The PDK used here is ASAP7 with modified .lib files: the timing, capacitance and power values were changed, while the .lef, .gds and wire RC files are unchanged. All results below are for the modified .lib, and differ from what the original PDK gives.

File: config.mk
export PLATFORM = asap7
export DESIGN_NAME = smult_rr_sched
export DESIGN_NICKNAME = d
export VERILOG_FILES = /design/src/rtl/smult_pkg.sv /design/src/rtl/smult_rr_sched_arb.sv /design/src/rtl/smult_rr_sched.sv
export SDC_FILE = /design/constraint.sdc
export NUM_CORES = 1
export LEC_CHECK = 0
export ABC_AREA = 1
export BUFFER_PORTS_ARGS = -buffer_cell BUFx2_ASAP7_75t_R
export CAP_MARGIN = 40
export CORE_MARGIN = 1
export CORE_UTILIZATION = 38
export CORNER = TC
export DETAILED_ROUTE_END_ITERATION = 8
export HOLD_SLACK_MARGIN = 2.0
export PLACE_DENSITY = 0.65
export REMOVE_ABC_BUFFERS = 1
export SETUP_SLACK_MARGIN = 2.0
export SLEW_MARGIN = 5
export SYNTH_ARGS = -nofsm -noshare
export SYNTH_HDL_FRONTEND = slang
export SYNTH_SLANG_ARGS = --single-unit
export TC_NLDM_LIB_FILES = /design/modified/asap7sc7p5t_AO_RVT_TT_nldm_211120.lib /design/modified/asap7sc7p5t_INVBUF_RVT_TT_nldm_220122.lib /design/modified/asap7sc7p5t_OA_RVT_TT_nldm_211120.lib /design/modified/asap7sc7p5t_SIMPLE_RVT_TT_nldm_211120.lib /design/modified/asap7sc7p5t_SEQ_RVT_TT_nldm_220123.lib
File: constraint.sdc
# times in ps, capacitances in fF
create_clock -name CLK -period 450 [get_ports CLK]
set_clock_uncertainty 15 [all_clocks]
set_input_delay 67.5 -clock CLK [delete_from_list [all_inputs] [get_ports CLK]]
set_output_delay 67.5 -clock CLK [all_outputs]
set_load 0.5 [all_outputs]
File: src/rtl/smult_pkg.sv
// Shared configuration, derived widths and FSM encoding for the round-robin multiplier scheduler.
// The scheduler is configured here; changing a value below reconfigures every file that imports it.
package smult_pkg;

  localparam int N_REQ   = 4;
  localparam int WI1     = 4;
  localparam int WF1     = 3;
  localparam int WI2     = 2;
  localparam int WF2     = 5;
  localparam int WIO     = 4;
  localparam int WFO     = 15;
  localparam int MUL_LAT = 2;

  localparam int W1    = WI1 + WF1;
  localparam int W2    = WI2 + WF2;
  localparam int WO    = WIO + WFO;
  localparam int LAT   = MUL_LAT + 1;
  localparam int CNT_W = $clog2(LAT + 2);
  localparam int PTR_W = $clog2(N_REQ);

  typedef enum logic [1:0] {
    RUN   = 2'd0,
    DRAIN = 2'd1,
    HALT  = 2'd2
  } state_e;

endpackage

File: src/rtl/smult_rr_sched_arb.sv
// Combinational round-robin arbiter: grants the first requester at or after ptr, wrapping.
// gnt is one-hot (or zero when en is low or nobody requests); gnt_idx is its index.
module rr_arbiter #(
  parameter int N = 4
) (
  input  logic [N-1:0]         req,
  input  logic [$clog2(N)-1:0] ptr,
  input  logic                 en,
  output logic [N-1:0]         gnt,
  output logic [$clog2(N)-1:0] gnt_idx
);

  localparam int IW = $clog2(N);

  logic          found;
  logic [IW:0]   cand;

  always_comb begin
    gnt     = '0;
    gnt_idx = '0;
    found   = 1'b0;
    cand    = '0;
    for (int k = 0; k < N; k++) begin
      cand = (IW+1)'(ptr) + (IW+1)'(k);
      if (cand >= (IW+1)'(N)) begin
        cand = cand - (IW+1)'(N);
      end
      if (en && !found && req[cand[IW-1:0]]) begin
        found   = 1'b1;
        gnt_idx = cand[IW-1:0];
      end
    end
    if (found) begin
      gnt[gnt_idx] = 1'b1;
    end
  end

endmodule

File: src/rtl/smult_rr_sched.sv
// Round-robin scheduler feeding one shared pipelined multiplier; a tag pipe matched to the
// multiplier latency routes each product back to its requester, and pause drains the pipe.
module smult_rr_sched
  import smult_pkg::*;
(
  input  logic                 CLK,
  input  logic                 RST,
  input  logic [N_REQ-1:0]     req_valid,
  output logic [N_REQ-1:0]     req_ready,
  input  logic [N_REQ*W1-1:0]  req_in1,
  input  logic [N_REQ*W2-1:0]  req_in2,
  input  logic                 pause,
  output logic                 paused,
  output logic                 mul_rst_n,
  output logic [W1-1:0]        mul_in1,
  output logic [W2-1:0]        mul_in2,
  input  logic [WO-1:0]        mul_out,
  output logic [N_REQ-1:0]     rsp_valid,
  output logic [WO-1:0]        rsp_data,
  output logic [CNT_W-1:0]     inflight,
  output state_e               dbg_state
);

  // Handshake: a transfer happens in any cycle where req_valid[i] & req_ready[i]. req_ready is a
  // combinational function of req_valid, so requesters raise valid without waiting for ready.
  // Responses carry no ready: rsp_valid pulses for one cycle and the requester must take it.

  state_e                 state_q, state_d;
  logic [PTR_W-1:0]       ptr_q, ptr_d;
  logic [W1-1:0]          in1_q, in1_d;
  logic [W2-1:0]          in2_q, in2_d;
  logic [LAT-1:0]         tv_q, tv_d;
  logic [N_REQ-1:0]       tag_q [LAT];
  logic [N_REQ-1:0]       tag_d [LAT];
  logic [CNT_W-1:0]       inflight_q, inflight_d;

  logic                   grant_en;
  logic                   xfer;
  logic                   rsp_fire;
  logic [N_REQ-1:0]       gnt;
  logic [PTR_W-1:0]       gnt_idx;

  rr_arbiter #(.N(N_REQ)) u_arb (
    .req     (req_valid),
    .ptr     (ptr_q),
    .en      (grant_en),
    .gnt     (gnt),
    .gnt_idx (gnt_idx)
  );

  assign xfer     = |(req_valid & gnt);
  assign rsp_fire = tv_q[LAT-1];

  always_ff @(posedge CLK) begin
    if (RST) begin
      state_q <= RUN;
    end else begin
      state_q <= state_d;
    end
  end

  always_comb begin
    state_d = state_q;
    case (state_q)
      RUN: begin
        if (pause) state_d = (inflight_q == '0) ? HALT : DRAIN;
      end
      DRAIN: begin
        if (!pause) state_d = RUN;
        else if (inflight_q == '0) state_d = HALT;
      end
      HALT: begin
        if (!pause) state_d = RUN;
      end
      default: state_d = RUN;
    endcase
  end

  // A pause seen in the same cycle as a would-be grant already blocks that grant.
  always_comb begin
    grant_en = (state_q == RUN) && !pause && !RST;
    paused   = (state_q == HALT);
  end

  always_comb begin
    ptr_d = ptr_q;
    in1_d = in1_q;
    in2_d = in2_q;
    if (xfer) begin
      in1_d = req_in1[gnt_idx*W1 +: W1];
      in2_d = req_in2[gnt_idx*W2 +: W2];
      ptr_d = (gnt_idx == PTR_W'(N_REQ-1)) ? '0 : gnt_idx + PTR_W'(1);
    end
    tv_d[0]  = xfer;
    tag_d[0] = gnt;
    for (int s = 1; s < LAT; s++) begin
      tv_d[s]  = tv_q[s-1];
      tag_d[s] = tag_q[s-1];
    end
    inflight_d = inflight_q + CNT_W'(xfer) - CNT_W'(rsp_fire);
  end

  always_ff @(posedge CLK) begin
    if (RST) begin
      ptr_q      <= '0;
      in1_q      <= '0;
      in2_q      <= '0;
      tv_q       <= '0;
      inflight_q <= '0;
      for (int s = 0; s < LAT; s++) begin
        tag_q[s] <= '0;
      end
    end else begin
      ptr_q      <= ptr_d;
      in1_q      <= in1_d;
      in2_q      <= in2_d;
      tv_q       <= tv_d;
      inflight_q <= inflight_d;
      tag_q      <= tag_d;
    end
  end

  assign req_ready = gnt;
  assign mul_rst_n = ~RST;
  assign mul_in1   = in1_q;
  assign mul_in2   = in2_q;
  assign rsp_valid = rsp_fire ? tag_q[LAT-1] : '0;
  assign rsp_data  = mul_out;
  assign inflight  = inflight_q;
  assign dbg_state = state_q;

endmodule
File: asap7_excerpts/config.mk
# Some lines of asap7/config.mk
# A value set with ?= is a default, which the design's own settings replace.
export DONT_USE_CELLS          = *x1p*_ASAP7* *xp*_ASAP7*
export DONT_USE_CELLS          += SDF* ICG*
export MIN_ROUTING_LAYER       ?= M2
export MIN_CLK_ROUTING_LAYER   ?= M4
export MAX_ROUTING_LAYER       ?= M7
File: asap7_excerpts/tech.lef
# Some lines of asap7/lef/asap7_tech_1x_201209.lef
LAYER M1
  TYPE ROUTING ;
  DIRECTION VERTICAL ;
  PITCH 0.036 ;
  WIDTH 0.018 ;
END M1
LAYER M2
  TYPE ROUTING ;
  DIRECTION HORIZONTAL ;
  WIDTH 0.018 ;
  PITCH 0.045 0.036 ;
END M2
LAYER M3
  TYPE ROUTING ;
  DIRECTION VERTICAL ;
  PITCH 0.036 ;
  WIDTH 0.018 ;
END M3
LAYER M4
  TYPE ROUTING ;
  DIRECTION HORIZONTAL ;
  PITCH 0.048 ;
  WIDTH 0.024 ;
END M4
LAYER M5
  TYPE ROUTING ;
  DIRECTION VERTICAL ;
  PITCH 0.048 ;
  WIDTH 0.024 ;
END M5
LAYER M6
  TYPE ROUTING ;
  DIRECTION HORIZONTAL ;
  PITCH 0.064 ;
  WIDTH 0.032 ;
END M6
LAYER M7
  TYPE ROUTING ;
  DIRECTION VERTICAL ;
  PITCH 0.064 ;
  WIDTH 0.032 ;
  TYPE ROUTING ;
  DIRECTION VERTICAL ;
END M7
# Some lines of asap7/lef/asap7sc7p5t_28_R_1x_220121a.lef
SITE asap7sc7p5t
  CLASS CORE ;
  SIZE 0.054 BY 0.270 ;
END asap7sc7p5t
File: asap7_excerpts/setRC.tcl
# Some lines of asap7/setRC.tcl
# Resistance in kohm and capacitance in fF, per um of wire. Final timing uses extracted values instead.
set_layer_rc -layer M2 -resistance 4.62311E-02 -capacitance 1.84542E-01
set_layer_rc -layer M3 -resistance 3.63251E-02 -capacitance 1.53955E-01
set_layer_rc -layer M4 -resistance 2.03083E-02 -capacitance 1.89434E-01
set_layer_rc -layer M5 -resistance 1.93005E-02 -capacitance 1.71593E-01
set_layer_rc -layer M6 -resistance 1.18619E-02 -capacitance 1.76146E-01
set_layer_rc -layer M7 -resistance 1.25311E-02 -capacitance 1.47030E-01
set_wire_rc -signal -resistance 3.23151E-02 -capacitance 1.73323E-01
set_wire_rc -clock -resistance 5.13971E-02 -capacitance 1.44549E-01
File: asap7_excerpts/modified/cells.lib
/* modified .lib (not the original values) */
/* An excerpt, not the whole library; the values are the modified ones that the flow read. It holds,
   for a selection of cell families, the type with the most total area after synthesis of run 1.
   Some cells of the worst setup path after layout of run 1 are included. Delay tables are given for
   some arcs of that path, cut to the rows and columns near its slews and loads. Of an arc's
   conditions, only those that set its delay on the path are kept. Further tables are examples, with
   their first few index points only. Units and nominal conditions, the same in each file, are given
   once. Other cells, attributes and tables are omitted. */
/* /design/modified/asap7sc7p5t_AO_RVT_TT_nldm_211120.lib (modified) */
library (asap7sc7p5t_AO_RVT_TT_nldm_211120) {
  delay_model : table_lookup;
  capacitive_load_unit (1,ff);
  leakage_power_unit : "1pW";
  time_unit : "1ps";
  voltage_unit : "1V";
  nom_voltage : 0.7;
  lu_table_template (delay_template_7x7_x1) {
    variable_1 : input_net_transition;
    variable_2 : total_output_net_capacitance;
  }
  power_lut_template (power_template_7x7_x1) {
    variable_1 : input_transition_time;
    variable_2 : total_output_net_capacitance;
  }
  cell (AOI21x1_ASAP7_75t_R) {
    area : 0.11664;
    leakage_power () {
      value : 63.4795;
    }
    pin (Y) {
      direction : output;
      function : "(!A1 * !B) + (!A2 * !B)";
      max_capacitance : 23.04;
      timing () {
        related_pin : "A2";
        timing_sense : negative_unate;
        timing_type : combinational;
        cell_rise (delay_template_7x7_x1) {
          index_1 ("10, 20");
          index_2 ("2.88, 5.76");
          values ( \
            "15.2735, 23.7721", \
            "17.3411, 25.836" \
          );
        }
      }
      internal_power () {
        related_pin : "B";
        when : "(!A1 * !A2)";
        rise_power (power_template_7x7_x1) {
          index_1 ("5, 10");
          index_2 ("0.36, 0.72");
          values ( \
            "0.223218, 0.226692", \
            "0.218163, 0.222482" \
          );
        }
      }
    }
    pin (A1) {
      direction : input;
      capacitance : 1.37952;
    }
    pin (A2) {
      direction : input;
      capacitance : 1.19448;
    }
    pin (B) {
      direction : input;
      capacitance : 1.40662;
    }
  }
}
/* /design/modified/asap7sc7p5t_INVBUF_RVT_TT_nldm_220122.lib (modified) */
library (asap7sc7p5t_INVBUF_RVT_TT_nldm_211120) {
  lu_table_template (delay_template_7x7_x1) {
    variable_1 : input_net_transition;
    variable_2 : total_output_net_capacitance;
  }
  cell (BUFx2_ASAP7_75t_R) {
    area : 0.0729;
    leakage_power () {
      value : 81.8556;
    }
    pin (Y) {
      direction : output;
      function : "A";
      max_capacitance : 92.16;
    }
    pin (A) {
      direction : input;
      capacitance : 0.630449;
    }
  }
  cell (BUFx3_ASAP7_75t_R) {
    area : 0.08748;
    pin (Y) {
      direction : output;
      function : "A";
      max_capacitance : 92.16;
      timing () {
        related_pin : "A";
        timing_sense : positive_unate;
        timing_type : combinational;
        cell_rise (delay_template_7x7_x1) {
          index_1 ("20, 40");
          index_2 ("1.44, 2.88");
          values ( \
            "19.3793, 21.6321", \
            "24.3457, 26.6655" \
          );
        }
      }
    }
    pin (A) {
      direction : input;
      capacitance : 0.742916;
    }
  }
  cell (INVx1_ASAP7_75t_R) {
    area : 0.04374;
    leakage_power () {
      value : 38.3691;
    }
    pin (Y) {
      direction : output;
      function : "!A";
      max_capacitance : 46.08;
    }
    pin (A) {
      direction : input;
      capacitance : 0.619928;
    }
  }
  cell (INVx5_ASAP7_75t_R) {
    area : 0.10206;
    pin (Y) {
      direction : output;
      function : "!A";
      max_capacitance : 184.32;
      timing () {
        related_pin : "A";
        timing_sense : negative_unate;
        timing_type : combinational;
        cell_rise (delay_template_7x7_x1) {
          index_1 ("40, 80, 160");
          index_2 ("5.76, 11.52, 23.04");
          values ( \
            "24.123, 33.1047, 46.5603", \
            "32.7403, 45.2376, 63.3433", \
            "44.2952, 61.633, 86.9116" \
          );
        }
      }
    }
    pin (A) {
      direction : input;
      capacitance : 2.90749;
    }
  }
}
/* /design/modified/asap7sc7p5t_OA_RVT_TT_nldm_211120.lib (modified) */
library (asap7sc7p5t_OA_RVT_TT_nldm_211120) {
  lu_table_template (delay_template_7x7_x1) {
    variable_1 : input_net_transition;
    variable_2 : total_output_net_capacitance;
  }
  power_lut_template (power_template_7x7_x1) {
    variable_1 : input_transition_time;
    variable_2 : total_output_net_capacitance;
  }
  cell (OAI21x1_ASAP7_75t_R) {
    area : 0.11664;
    leakage_power () {
      value : 77.0468;
    }
    pin (Y) {
      direction : output;
      function : "(!A1 * !A2) + (!B)";
      max_capacitance : 46.08;
      timing () {
        related_pin : "B";
        timing_sense : negative_unate;
        timing_type : combinational;
        when : "(!A1 * A2)";
        cell_fall (delay_template_7x7_x1) {
          index_1 ("5, 10, 20");
          index_2 ("0.72, 1.44");
          values ( \
            "7.48697, 9.45936", \
            "8.93202, 10.8131", \
            "11.3004, 13.6557" \
          );
        }
      }
      internal_power () {
        related_pin : "B";
        when : "(!A1 * A2)";
        rise_power (power_template_7x7_x1) {
          index_1 ("5, 10");
          index_2 ("0.72, 1.44");
          values ( \
            "0.452221, 0.457078", \
            "0.439049, 0.447846" \
          );
        }
      }
    }
    pin (A1) {
      direction : input;
      capacitance : 1.12352;
    }
    pin (A2) {
      direction : input;
      capacitance : 0.962022;
    }
    pin (B) {
      direction : input;
      capacitance : 1.2632;
    }
  }
}
/* /design/modified/asap7sc7p5t_SIMPLE_RVT_TT_nldm_211120.lib (modified) */
library (asap7sc7p5t_SIMPLE_RVT_TT_nldm_211120) {
  lu_table_template (delay_template_7x7_x1) {
    variable_1 : input_net_transition;
    variable_2 : total_output_net_capacitance;
  }
  cell (AND3x1_ASAP7_75t_R) {
    area : 0.08748;
    leakage_power () {
      value : 47.3572;
    }
    pin (Y) {
      direction : output;
      function : "(A * B * C)";
      max_capacitance : 46.08;
      timing () {
        related_pin : "A";
        timing_sense : positive_unate;
        timing_type : combinational;
        cell_rise (delay_template_7x7_x1) {
          index_1 ("5, 10, 20");
          index_2 ("0.72, 1.44, 2.88");
          values ( \
            "24.7506, 29.0247, 36.3342", \
            "26.2149, 30.5424, 37.768", \
            "29.4536, 33.6567, 40.9535" \
          );
        }
      }
    }
    pin (A) {
      direction : input;
      capacitance : 0.636935;
    }
    pin (B) {
      direction : input;
      capacitance : 0.597256;
    }
    pin (C) {
      direction : input;
      capacitance : 0.596473;
    }
  }
  cell (NAND2x1_ASAP7_75t_R) {
    area : 0.08748;
    leakage_power () {
      value : 41.9683;
    }
    pin (Y) {
      direction : output;
      function : "(!A) + (!B)";
      max_capacitance : 46.08;
    }
    pin (A) {
      direction : input;
      capacitance : 1.109;
    }
    pin (B) {
      direction : input;
      capacitance : 1.10917;
    }
  }
  cell (NAND2x2_ASAP7_75t_R) {
    area : 0.1458;
    pin (Y) {
      direction : output;
      function : "(!A) + (!B)";
      max_capacitance : 92.16;
      timing () {
        related_pin : "B";
        timing_sense : negative_unate;
        timing_type : combinational;
        cell_rise (delay_template_7x7_x1) {
          index_1 ("20, 40");
          index_2 ("1.44, 2.88, 5.76");
          values ( \
            "11.5677, 14.5506, 19.6092", \
            "15.4674, 19.4759, 25.8706" \
          );
        }
      }
    }
    pin (A) {
      direction : input;
      capacitance : 2.1527;
    }
    pin (B) {
      direction : input;
      capacitance : 2.28426;
    }
  }
  cell (NOR2x1_ASAP7_75t_R) {
    area : 0.08748;
    leakage_power () {
      value : 42.6727;
    }
    pin (Y) {
      direction : output;
      function : "(!A * !B)";
      max_capacitance : 46.08;
    }
    pin (A) {
      direction : input;
      capacitance : 0.881197;
    }
    pin (B) {
      direction : input;
      capacitance : 0.895118;
    }
  }
  cell (NOR2x2_ASAP7_75t_R) {
    area : 0.1458;
    pin (Y) {
      direction : output;
      function : "(!A * !B)";
      max_capacitance : 92.16;
      timing () {
        related_pin : "A";
        timing_sense : negative_unate;
        timing_type : combinational;
        cell_fall (delay_template_7x7_x1) {
          index_1 ("20, 40");
          index_2 ("5.76, 11.52");
          values ( \
            "16.7997, 24.266", \
            "22.1151, 29.8553" \
          );
        }
      }
    }
    pin (A) {
      direction : input;
      capacitance : 1.6991;
    }
    pin (B) {
      direction : input;
      capacitance : 1.80473;
    }
  }
  cell (XNOR2x1_ASAP7_75t_R) {
    area : 0.17496;
    leakage_power () {
      value : 132.438;
    }
    pin (Y) {
      direction : output;
      function : "(A * B) + (!A * !B)";
      max_capacitance : 46.08;
      timing () {
        related_pin : "A";
        timing_sense : positive_unate;
        timing_type : combinational;
        when : "B";
        cell_rise (delay_template_7x7_x1) {
          index_1 ("5, 10");
          index_2 ("0.72, 1.44, 2.88");
          values ( \
            "23.063, 25.6629, 29.8115", \
            "24.7806, 27.2661, 31.5101" \
          );
        }
      }
    }
    pin (A) {
      direction : input;
      capacitance : 1.29163;
    }
    pin (B) {
      direction : input;
      capacitance : 1.2889;
    }
  }
}
/* /design/modified/asap7sc7p5t_SEQ_RVT_TT_nldm_220123.lib (modified) */
library (asap7sc7p5t_SEQ_RVT_TT_nldm_220123) {
  lu_table_template (delay_template_7x7) {
    variable_1 : input_net_transition;
    variable_2 : total_output_net_capacitance;
  }
  power_lut_template (passive_power_template_7x1) {
    variable_1 : input_transition_time;
  }
  cell (DFFHQNx1_ASAP7_75t_R) {
    area : 0.2916;
    leakage_power () {
      value : 103.382;
    }
    pin (QN) {
      direction : output;
      function : "IQN";
      max_capacitance : 46.08;
    }
    pin (CLK) {
      direction : input;
      capacitance : 0.479483;
      internal_power () {
        when : "(!D * !QN)";
        fall_power (passive_power_template_7x1) {
          index_1 ("5, 10, 20");
          values ( \
            "0.482023, 0.47914, 0.474185" \
          );
        }
      }
    }
    pin (D) {
      direction : input;
      capacitance : 0.56441;
    }
    ff (IQN,IQNN) {
      clocked_on : "CLK";
      next_state : "!D";
    }
  }
  cell (DFFHQNx2_ASAP7_75t_R) {
    area : 0.30618;
    pin (QN) {
      direction : output;
      function : "IQN";
      max_capacitance : 92.16;
      timing () {
        related_pin : "CLK";
        timing_sense : non_unate;
        timing_type : rising_edge;
        cell_fall (delay_template_7x7) {
          index_1 ("10, 20, 40");
          index_2 ("5.76, 11.52, 23.04");
          values ( \
            "80.069, 94.8961, 118.701", \
            "83.6406, 98.4686, 122.277", \
            "89.7562, 104.587, 128.384" \
          );
        }
      }
    }
    pin (CLK) {
      direction : input;
      capacitance : 0.479608;
    }
    pin (D) {
      direction : input;
      capacitance : 0.564619;
    }
    ff (IQN,IQNN) {
      clocked_on : "CLK";
      next_state : "!D";
    }
  }
}
# results with the modified .lib
Cells and area after synthesis of run 1, for the excerpt's cell types:

Instances and area
* DFFHQNx1: count 36, area 10.498 um2
* OAI21x1: count 57, area 6.648 um2
* AOI21x1: count 52, area 6.065 um2
* NOR2x1: count 59, area 5.161 um2
* BUFx2: count 28, area 2.041 um2
* NOR2x2: count 13, area 1.895 um2
* INVx1: count 32, area 1.400 um2
* NAND2x1: count 8, area 0.700 um2
* NAND2x2: count 3, area 0.437 um2
* AND3x1: count 3, area 0.262 um2
* BUFx3: count 3, area 0.262 um2
* XNOR2x1: count 1, area 0.175 um2
* INVx5: count 1, area 0.102 um2
* other types (13): count 55, area 7.305 um2
* all cells: count 351, area 42.953 um2

Worst setup path after layout of run 1, arc by arc:

Extracted parasitics: loads include the wires, and delays are computed at the effective capacitance, not at the whole load.

* path type: reg2out
* clock arrival at the launching flip-flop: 49.7 ps

Arc by arc
* DFFHQNx2: arc CLK->QN, edge in and out rise->fall, wire delay to the input 0.0 ps, input transition 29.5 ps, fanout 4, output load 7.34 fF, arc delay 90.2 ps, output arrival 139.9 ps
* INVx5: arc A->Y, edge in and out fall->rise, wire delay to the input 1.0 ps, input transition 51.3 ps, fanout 7, output load 8.01 fF, arc delay 30.2 ps, output arrival 171.1 ps
* BUFx3: arc A->Y, edge in and out rise->rise, wire delay to the input 0.7 ps, input transition 36.6 ps, fanout 1, output load 1.46 fF, arc delay 23.5 ps, output arrival 195.2 ps
* OAI21x1: arc B->Y, edge in and out rise->fall, wire delay to the input 0.1 ps, input transition 9.2 ps, fanout 1, output load 1.26 fF, arc delay 10.1 ps, output arrival 205.5 ps
* AOI21x1: arc A2->Y, edge in and out fall->rise, wire delay to the input 0.1 ps, input transition 13.0 ps, fanout 3, output load 5.17 fF, arc delay 22.5 ps, output arrival 228.0 ps
* BUFx6f: arc A->Y, edge in and out rise->rise, wire delay to the input 0.3 ps, input transition 40.9 ps, fanout 2, output load 2.70 fF, arc delay 23.4 ps, output arrival 251.7 ps
* AOI21x1: arc A1->Y, edge in and out rise->fall, wire delay to the input 0.2 ps, input transition 8.9 ps, fanout 1, output load 1.25 fF, arc delay 8.2 ps, output arrival 260.1 ps
* OAI21x1: arc A2->Y, edge in and out fall->rise, wire delay to the input 0.1 ps, input transition 15.7 ps, fanout 2, output load 2.67 fF, arc delay 18.9 ps, output arrival 279.1 ps
* NOR2x2: arc A->Y, edge in and out rise->fall, wire delay to the input 0.3 ps, input transition 28.6 ps, fanout 8, output load 9.04 fF, arc delay 22.9 ps, output arrival 302.3 ps
* NAND2x2: arc B->Y, edge in and out fall->rise, wire delay to the input 0.3 ps, input transition 31.8 ps, fanout 3, output load 3.13 fF, arc delay 17.9 ps, output arrival 320.6 ps
* NOR2x1: arc B->Y, edge in and out rise->fall, wire delay to the input 0.2 ps, input transition 21.1 ps, fanout 1, output load 1.06 fF, arc delay 10.5 ps, output arrival 331.3 ps
* BUFx2: arc A->Y, edge in and out fall->fall, wire delay to the input 0.2 ps, input transition 15.3 ps, fanout 1, output load 0.66 fF, arc delay 19.4 ps, output arrival 350.8 ps

* data arrival time: 350.9 ps
* data required time: 367.5 ps
* path slack: 16.6 ps

# results with the modified .lib
==> results.md, run 1 <==
* Commonest cells in the synthesized netlist: NOR2x1, OAI21x1, AOI21x1
* Reg2Reg Launch Point: ptr_q[1]$_SDFFE_PP0P_
* WL per Instance at 1.76 um
* Yosys Warn Count at 1
* Ys flop type: DFFHQNx1
* Status: complete, no violations
* Routability Congestion at 0.577
* Placed instance count at 490
* Synth Instances at 351
* Ratio of cells with drive above 1 in the final layout at 0.367
* Critical path arrival at 351 ps
* Diodes inserted at 0
* IO Port Bufs at 91
* Die span in y at 12.6 um
* CTS Buffer Depth at 2
* Slew @ Worst Pin at 122 ps
* Worst Setup Path Type: flop to output port
* Reg2reg setup slack at 44 ps
* Crit path max-delay cell type: DFFHQNx2
* Synth cell types at 26
* I/O pin count at 130
* M2 wire length at 341 um
* Worst-Skew Late Latency at 52 ps
* CTS root buf: BUFx2
* Crit start category: flop
* Initial DRC count at 48
* Max stage delay on crit path at 90 ps
* ANT nets after route at 0
* Layout fillers at 597
* Total congestion overflow at 0
* Pwr Density at 15900 nW/um2
* Largest area contributor in the netlist: DFFHQNx1
* Area contributors post-synth: DFFHQNx1, OAI21x1, AOI21x1, NOR2x1, BUFx2
* Die width at 12.6 um
* Synth Register Bits at 36
* Count of final setup violators at 0
* Initial core utilization at 0.385
* Clock-pin slew on the worst setup and hold paths at 34 ps
* WHS Path Cells at 3
* Worst-path fanout max at 8
* Final hold vios at 0
* Clock buffer count from CTS at 5
* Worst Path Required at 368 ps
* Avg Synthesized Cell Area at 0.122 um2
* WL M4 at 94 um
* Place WS at 40.6 ps
* MaxCap Viol Count at 0
* Share of the synthesized area in the top cell type at 0.244
* Core Rows at 39
* CP endpoint kind: output port
* Unrepaired setup endpoints after global routing: false
* Fin crit period at 433 ps
* Drt pass-1 iters at 4
* Peak Freq at 2.31 GHz
* Vias in the first global route at 3133
* Vias/cell at 6.21
* Worst setup margin at 16.6 ps
* Static leakage at 22.9 nW
* Mapped Area at 43.0 um2
* Final period utilization at 0.963
* Relative slew slack at 0.620
* H-tree depth at 2
* Largest net degree at the start of global routing at 30
* Post-DP HPWL at 720 um
* Vias at 3223
* WHS Endpoint: mul_in2[5]$_SDFFE_PP0P_
* CTS Hold Buffers Added at 0
* WL M3 at 409 um
* Layout Cells excl Fill at 519
* Final nets at 522
* Min-Delay Path Class: input port to flop
* Hold path start: req_in2[19]
* Die area at 160 um2
* Sink Count at 36
* Top-count cell post-synth: NOR2x1
* Drt total wl at 915 um
* First-pass GRT wire length at 1470 um
* R2r worst-path depth at 12
* Max Transition Viols Final at 0
* CTS tree: done
* Cells along the critical path: INVx5 -> BUFx3 -> OAI21x1 -> AOI21x1 -> BUFx6f -> AOI21x1 -> OAI21x1 -> NOR2x2 -> NAND2x2 -> NOR2x1 -> BUFx2
* Area delta synth->final at 20.0%
* Global-route usage over all layers at 0.0702
* R2r endpoint: mul_in2[0]$_SDFFE_PP0P_
* Setup_tns at 0 ps
* Core Area at 111 um2
* Residual DRC at 0
* Max VDD drop at 6.64 mV
* Synth async-reset ratio at 0
* Register area share after synthesis at 0.244
==> per-stage QoR <==
stage	utilization	power (W)	hold WS, ps	area (um2)
3_5_place_dp	0.436	0.000699	33.5	48.6
4_1_cts	0.448	0.000782	8.34	49.9
2_1_floorplan	-	0.000576	32.3	38.6
3_3_place_gp	0.436	0.000694	33.3	48.6
6_report	0.462	0.000820	10.4	51.5
5_1_grt	0.462	0.000854	5.34	51.5
==> state kept, by name (all words and copies together) (netlist names) <==
register / cells
tag_d: 8
mul_in1: 7
mul_in2: 7
tag_q: 4
inflight: 3
tv_q: 3
dbg_state: 2
ptr_q: 2
==> cells by family (layout without fill, tap and decap cells) <==
group	count (synthesis)	in the layout	share of synthesized area
and+or+nand+nor	100	100	0.254
buffers and inverters	80	170	0.144
DFF	36	36	0.244
AOI/OAI and AO/OA	134	134	0.354
xor gates and xnor gates	1	1	0.00407
==> repair_timing <==
item	in CTS	in global routing
hold endpoints to repair	0	0
gates resized for setup	8	0
endpoints found under the setup margin	4	4
pin swaps	4	7
setup buffers	4	17
==> critical path, delay by kind of cell (launching register included) <==
family	cells	cell delay, ps
buffers and inverters	4	96
flip-flops	1	90
AO/OA/AOI/OAI	4	60
AND/OR/NAND/NOR	3	51
==> placed cells by master (no fill, tap or decap), drive strengths merged <==
master | Yosys | final
AND3 | 3 | 3
INV | 38 | 40
OAI21 | 57 | 57
NAND3 | 3 | 3
OA21 | 3 | 3
NOR3 | 10 | 10
AND4 | 1 | 1
NAND2 | 11 | 11
NOR2 | 72 | 72
AOI21 | 52 | 52
BUF | 42 | 130
XNOR2 | 1 | 1
DFFHQN | 36 | 36
AO21 | 19 | 19
AOI211 | 3 | 3
==> cell type report <==
type,instances,area [um2],share of cell area
Clock buffer,6,0.569,0.0110
Clock inverter,2,0.117,0.00226
Inverter,38,1.85,0.0359
Multi-Input combinational cell,235,26.4,0.512
Sequential cell,36,10.5,0.204
Tap cell,78,2.27,0.0441
Timing Repair Buffer,124,9.78,0.190
==> metal layers <==
layer,up-vias,GRT usage
M7,-,0
M6,4,0.00897
M5,20,0.0247
M4,74,0.0338
M3,175,0.129
M2,1649,0.152
M1,1301,-
==> worst max-delay path by stage <==
stage	depth (start not counted)	from	end	slack (ps)
after global routing	13	ptr_q[0]$_SDFFE_PP0P_	req_ready[3]	1
after detailed placement	12	ptr_q[0]$_SDFFE_PP0P_	req_ready[0]	41
after global placement	13	pause	req_ready[0]	46
after floorplan	8	ptr_q[0]$_SDFFE_PP0P_	req_ready[0]	-99
final	11	ptr_q[1]$_SDFFE_PP0P_	req_ready[0]	17
after CTS	11	ptr_q[0]$_SDFFE_PP0P_	req_ready[0]	2
==> report_power, final <==
group	internal (W)	switching, W	leakage, nW
Sequential	0.000133	0.0000221	3.68
Combinational	0.000273	0.000326	18.8
Clock	0.0000328	0.0000327	0.466
Total	0.000439	0.000381	22.9
(Power assumes the default switching activity.)
==> run 2: changes to the inputs <==
--- a/config.mk
+++ b/config.mk
@@ -5,7 +5,6 @@
 export SDC_FILE = /design/constraint.sdc
 export NUM_CORES = 1
 export LEC_CHECK = 0
-export ABC_AREA = 1
 export BUFFER_PORTS_ARGS = -buffer_cell BUFx2_ASAP7_75t_R
 export CAP_MARGIN = 40
 export CORE_MARGIN = 1
@@ -13,7 +12,8 @@
 export CORNER = TC
 export DETAILED_ROUTE_END_ITERATION = 8
 export HOLD_SLACK_MARGIN = 2.0
-export PLACE_DENSITY = 0.65
+export MAX_ROUTING_LAYER = M5
+export PLACE_DENSITY = 0.68
 export REMOVE_ABC_BUFFERS = 1
 export SETUP_SLACK_MARGIN = 2.0
 export SLEW_MARGIN = 5
# results with the modified .lib
==> run 2 against run 1 <==
The flow now finishes with violations (setup timing). Register-to-register slack worse by 12 ps. Combinational power down 73%. Utilization rose by 1.1 points. Largest power group unchanged.
==> results.md, run 2 <==
* DP Area at 39.3 um2
* WL M4 at 116 um
* Cells along the critical path: OR2x2 -> OA211x2 -> OR2x2 -> OR5x1 -> AND3x2 -> NOR2x2 -> AND2x2 -> BUFx2
* Synth async-reset ratio at 0
* Most common cell after layout, fill and taps aside: BUFx2
* WL per Instance at 1.63 um
* Area contributors post-synth: DFFHQNx1, AND2x2, BUFx2, AO221x1, NOR2x1
* Crit-path most repeated cell: OR2x2
* Global-route usage over all layers at 0.0864
* Worst-Skew Late Latency at 51 ps
* Area delta synth->final at 22.2%
* MaxCap Viol Count at 0
* Vias at 2509
* Peak Freq at 2.16 GHz
* Largest net degree at the start of global routing at 30
* Critical path arrival at 380 ps
* Synth Instances at 286
* Synth Register Bits at 36
* Core Area at 85.3 um2
* CTS Hold Buffers Added at 0
* Placed instance count at 414
* Mapped Area at 33.0 um2
* Routability Congestion at 0.562
* R2r endpoint: mul_in2[6]$_SDFFE_PP0P_
* Max VDD drop at 1.89 mV
* Die area at 128 um2
* Status: complete, but fails checks
* Post-synthesis simple-gate area fraction at 0.301
* Complex-gate fraction of the synthesized area at 0.223
* ANT nets after route at 0
* WL M3 at 259 um
* Worst Setup Path Type: flop to output port
* CTS root buf: BUFx2
* Vias in the first global route at 2454
* Worst Path Required at 368 ps
* Layout fillers at 457
* Reg2Reg Launch Point: ptr_q[1]$_SDFFE_PP0P_
* Vias/cell at 5.89
* Critical path launch point: ptr_q[1]$_SDFFE_PP0P_
* Die span in y at 11.3 um
* Crit start category: flop
* Ratio of cells with drive above 1 in the final layout at 0.587
* I/O pin count at 130
* CTS tree: done
* Post-synthesis xor/xnor area fraction at 0.0243
* Drt total wl at 694 um
* Largest family of logic cells by synthesized area: simple AND/OR/NAND/NOR gates
* Count of final setup violators at 3
* Register area share after synthesis at 0.318
* Share of the synthesized area in the top cell type at 0.318
* Clock-pin slew on the worst setup and hold paths at 33 ps
* Max FFs per register at 8
* Termination of the worst setup path: req_ready[3]
* Commonest cells in the synthesized netlist: AND2x2, DFFHQNx1, BUFx2
* Fin area at 40.4 um2
* Max Transition Viols Final at 0
* CP endpoint kind: output port
* Static leakage at 19.4 nW
* CTS Buffer Depth at 2
* Pwr Density at 8310 nW/um2
* Drt pass-1 iters at 3
* Post-DP HPWL at 551 um
* Worst setup margin at -12.0 ps
* Reg2reg setup slack at 32 ps
* Relative slew slack at 0.721
* Core Rows at 34
* Synth cell types at 31
* Hold_ws at 14.4 ps
* Fin crit period at 462 ps
* H-tree depth at 2
* Crit path max-delay cell type: DFFHQNx2
* Min-Delay Path Class: input port to flop
* Top-count cell post-synth: AND2x2
* Diodes inserted at 0
* Initial core utilization at 0.387
* Failing checks: setup timing
* Die width at 11.3 um
* Synthesized-area fraction occupied by adder cells at 0
* Most frequent cells in the layout: BUFx2, AND2x2, DFFHQNx1
* Ys flop type: DFFHQNx1
* M2 wire length at 261 um
* Yosys Warn Count at 1
* Clock buffer count from CTS at 5
* Total congestion overflow at 0
* R2r worst-path depth at 9
* Total Power at 0.000336 W
* IO Port Bufs at 91
* Sink Count at 36
* Worst-path fanout max at 7
* Final hold vios at 0
* Slew @ Worst Pin at 89.3 ps
* Avg Synthesized Cell Area at 0.116 um2
* Final nets at 439
* Initial DRC count at 78
* Largest area contributor in the netlist: DFFHQNx1
* Layout Cells excl Fill at 426
* Max stage delay on crit path at 86 ps
* Residual DRC at 0
* Final period utilization at 1.03
* Unrepaired setup endpoints after global routing: true
* First-pass GRT wire length at 1080 um
[run 2: changes by cell type after synthesis, moves of 6 or more]
cell / delta
OAI21x1: -56
OA211x2: +8
NAND2x1: -6
OA21x2: +12
AND2x2: +57
NOR2x2: -11
NOR3x1: -9
OR3x1: +9
AO221x1: +14
AOI21x1: -50
NOR2x1: -37
[run 2: per-layer routing]
metal | track usage | part of all wire
M7 | - | 0
M3 | 0.109 | 0.37
M4 | 0.0572 | 0.17
M5 | 0.0263 | 0.082
M6 | - | 0
M2 | 0.139 | 0.38
[run 2: worst min-delay path by stage]
stage | start | to | slack [ps] | cells after the start
final | pause | dbg_state[0]$_SDFFE_PP0P_ | 14 | 2
after global routing | pause | dbg_state[0]$_SDFFE_PP0P_ | 11 | 2
after CTS | pause | dbg_state[0]$_SDFFE_PP0P_ | 13 | 2
after detailed placement | tag_d[6]$_SDFF_PP0_ | tag_d[2]$_SDFF_PP0_ | 34 | 1
after global placement | tv_q[1]$_SDFF_PP0_ | tv_q[2]$_SDFF_PP0_ | 33 | 1
after floorplan | tag_d[4]$_SDFF_PP0_ | tag_d[0]$_SDFF_PP0_ | 32 | 1
[run 2: kinds of logic (layout without fill, tap and decap cells)]
family,count (synthesis),after routing
xor+xnor,5,5
simple gates,110,110
flops,36,36
buf+inv,70,142
compound gates,65,65
[run 2: report_power, final]
group          internal, W  switching (W)   total, W  leakage, nW
Combinational    0.0000973      0.0000661   0.000163         15.3
Clock            0.0000302      0.0000322  0.0000623        0.444
Sequential        0.000102     0.00000793   0.000110         3.64
Total             0.000229       0.000106   0.000336         19.4
[run 2: critical path, delay by kind of cell, from the launching register on]
kind            cells  cell delay, ps
buf+inv             1              18
simple gates        6             187
flops               1              86
compound gates      1              36
[run 2: through the flow]
step | TNS [ps] | utilization | setup slack, ps
3_5_place_dp | 0 | 0.461 | 10.6
3_3_place_gp | 0 | 0.461 | 16.0
5_1_grt | -59.1 | 0.474 | -21.4
6_report | -24.6 | 0.474 | -12.0
2_1_floorplan | -246 | - | -21.6
4_1_cts | -39.3 | 0.472 | -16.2
[run 2: final cells by class]
type | instances | area, um2 | area share
tap | 68 | 1.98 | 0.0491
timing repair buffer | 103 | 7.68 | 0.190
sequential | 36 | 10.5 | 0.260
clock inverter | 2 | 0.131 | 0.00325
multi-input combinational | 180 | 18.1 | 0.448
inverter | 31 | 1.44 | 0.0357
clock buffer | 6 | 0.539 | 0.0134
[run 2: what timing repair did]
| item | 4_1_cts | 5_1_grt |
|---|---|---|
| setup buffers | 2 | 2 |
| pin swaps | 1 | 1 |
| cloned | 0 | 0 |
| setup endpoints to repair | 4 | 4 |
| gates resized for setup | 2 | 0 |
==> run 3: changes to the inputs <==
--- a/config.mk
+++ b/config.mk
@@ -8,12 +8,12 @@
 export BUFFER_PORTS_ARGS = -buffer_cell BUFx2_ASAP7_75t_R
 export CAP_MARGIN = 40
 export CORE_MARGIN = 1
-export CORE_UTILIZATION = 38
+export CORE_UTILIZATION = 40
 export CORNER = TC
 export DETAILED_ROUTE_END_ITERATION = 8
 export HOLD_SLACK_MARGIN = 2.0
 export MAX_ROUTING_LAYER = M5
-export PLACE_DENSITY = 0.68
+export PLACE_DENSITY = 0.72
 export REMOVE_ABC_BUFFERS = 1
 export SETUP_SLACK_MARGIN = 2.0
 export SLEW_MARGIN = 5
# results with the modified .lib
==> run 3 against run 2 <==
Global-route usage increased by 0.38 points. Count of clock-buffer cells in the layout unchanged. Largest cell class unchanged. Power is 2.5% higher. Critical path depth rose by 1. Fmax rose by 1.1%. The flow still finishes with violations (setup timing). Flip-flop and latch count did not move. Critical endpoint is now req_ready[1]. Die area fell by 4.1%.
==> results.md, run 3 (synthesis results as in run 2) <==
* Unrepaired setup endpoints after global routing: true
* Post-DP HPWL at 563 um
* Status: complete, but fails checks
* Sink Count at 36
* Die area at 123 um2
* I/O pin count at 130
* Crit start category: flop
* Layout fillers at 420
* Drt total wl at 707 um
* Vias at 2540
* Vias in the first global route at 2585
* Ratio of cells with drive above 1 in the final layout at 0.586
* Core Rows at 33
* Worst setup margin at -6.88 ps
* CTS Hold Buffers Added at 0
* CP endpoint kind: output port
* Core Area at 80.4 um2
* Max FFs per register at 8
* MaxCap Viol Count at 0
* Final nets at 441
* Static leakage at 19.7 nW
* DP Area at 39.2 um2
* Routability Congestion at 0.581
* Count of final setup violators at 3
* Initial core utilization at 0.411
* Final hold vios at 0
* Failing checks: setup timing
* Max VDD drop at 2.32 mV
* WL M3 at 273 um
* CTS tree: done
* Fin crit period at 457 ps
* Worst-path fanout max at 5
* Residual DRC at 0
* CTS Buffer Depth at 2
* Clock buffer count from CTS at 5
* Min-Delay Path Class: input port to flop
* Diodes inserted at 0
* Most frequent cells in the layout: BUFx2, AND2x2, DFFHQNx1
* Pwr Density at 8470 nW/um2
* CTS root buf: BUFx2
* H-tree depth at 2
* WL per Instance at 1.66 um
* Setup_tns at -17.5 ps
* Peak Freq at 2.19 GHz
* First-pass GRT wire length at 1110 um
* Worst Path Required at 368 ps
* Max Transition Viols Final at 0
* Cells along the critical path: OR2x2 -> OA211x2 -> OR2x2 -> OR5x1 -> AND3x2 -> NOR2x2 -> BUFx6f -> NOR2x2 -> BUFx2
* Final period utilization at 1.02
* Total congestion overflow at 0
* Fin area at 40.6 um2
* Drt pass-1 iters at 2
* WL M4 at 118 um
* Slew @ Worst Pin at 86.0 ps
* Vias/cell at 5.96
* Initial DRC count at 43
* Crit path max-delay cell type: DFFHQNx1
* Global-route usage over all layers at 0.0902
* Relative slew slack at 0.731
* M2 wire length at 270 um
* Largest net degree at the start of global routing at 33
* Area delta synth->final at 22.8%
* Max stage delay on crit path at 80 ps
* Die span in y at 11.1 um
* IO Port Bufs at 91
* Die width at 11.1 um
* Critical path arrival at 374 ps
* Worst-Skew Late Latency at 50 ps
* Worst Setup Path Type: flop to output port
* ANT nets after route at 0
* Hold_ws at 16.7 ps
* Most common cell after layout, fill and taps aside: BUFx2
* Clock-pin slew on the worst setup and hold paths at 32 ps
-- run 3: cell types whose count changed in the layout (fill, tap and decap cells not counted), sizes merged --
cell / change
BUF: +2
-- run 3: layer usage --
metal / vias up / global-route usage / share of wire
M6: 0 / - / 0
M5: 0 / 0.0201 / 0.064
M2: 1220 / 0.146 / 0.38
M3: 174 / 0.118 / 0.39
M1: 1071 / - / -
M7: - / - / 0
M4: 75 / 0.0601 / 0.17
-- run 3: final timing paths --
| check | startpoint | endpoint | slack, ps | cells past startpoint |
|---|---|---|---|---|
| setup / recovery | ptr_q[1]$_SDFFE_PP0P_ | req_ready[1] | -7 | 9 |
| hold / removal | pause | dbg_state[0]$_SDFFE_PP0P_ | 17 | 2 |
| setup reg to reg | ptr_q[1]$_SDFFE_PP0P_ | mul_in2[6]$_SDFFE_PP0P_ | 18 | 10 |
| hold reg to reg | tag_d[2]$_SDFF_PP0_ | tag_q[2]$_SDFF_PP0_ | 28 | 1 |
-- run 3: critical path: cells and delay by family, from the launching register on --
kind	cells	cell delay (ps)
AO/OA/AOI/OAI	1	36
AND/OR/NAND/NOR	6	170
buffers and inverters	2	37
flip-flops	1	80
-- run 3: what timing repair did --
item                                    in CTS  in global routing
setup buffers                                6                  1
resized for setup                            1                  0
pin swaps                                    1                  0
endpoints found under the setup margin       4                  4
-- run 3: where the power goes --
part	internal (W)	total (W)	switching, W
Sequential	0.000102	0.000109	0.00000751
Combinational	0.000101	0.000170	0.0000688
Clock	0.0000329	0.0000647	0.0000318
-- run 3: per-stage QoR --
step	util	instances	setup slack (ps)	power, W
2_1_floorplan	-	247	-21.6	0.000218
3_3_place_gp	0.488	411	26.7	0.000269
3_5_place_dp	0.488	411	18.0	0.000269
4_1_cts	0.504	425	-6.78	0.000344
5_1_grt	0.505	426	-17.6	0.000356
6_report	0.505	426	-6.88	0.000344
-- run 3: layout make-up --
cell class / instances / area (um2) / area share
timing repair buffer: 105 / 7.92 / 0.195
clock buffer: 6 / 0.569 / 0.0140
tap: 66 / 1.92 / 0.0474
clock inverter: 2 / 0.117 / 0.00288
sequential: 36 / 10.5 / 0.259
inverter: 31 / 1.44 / 0.0356
multi-input combinational: 180 / 18.1 / 0.446
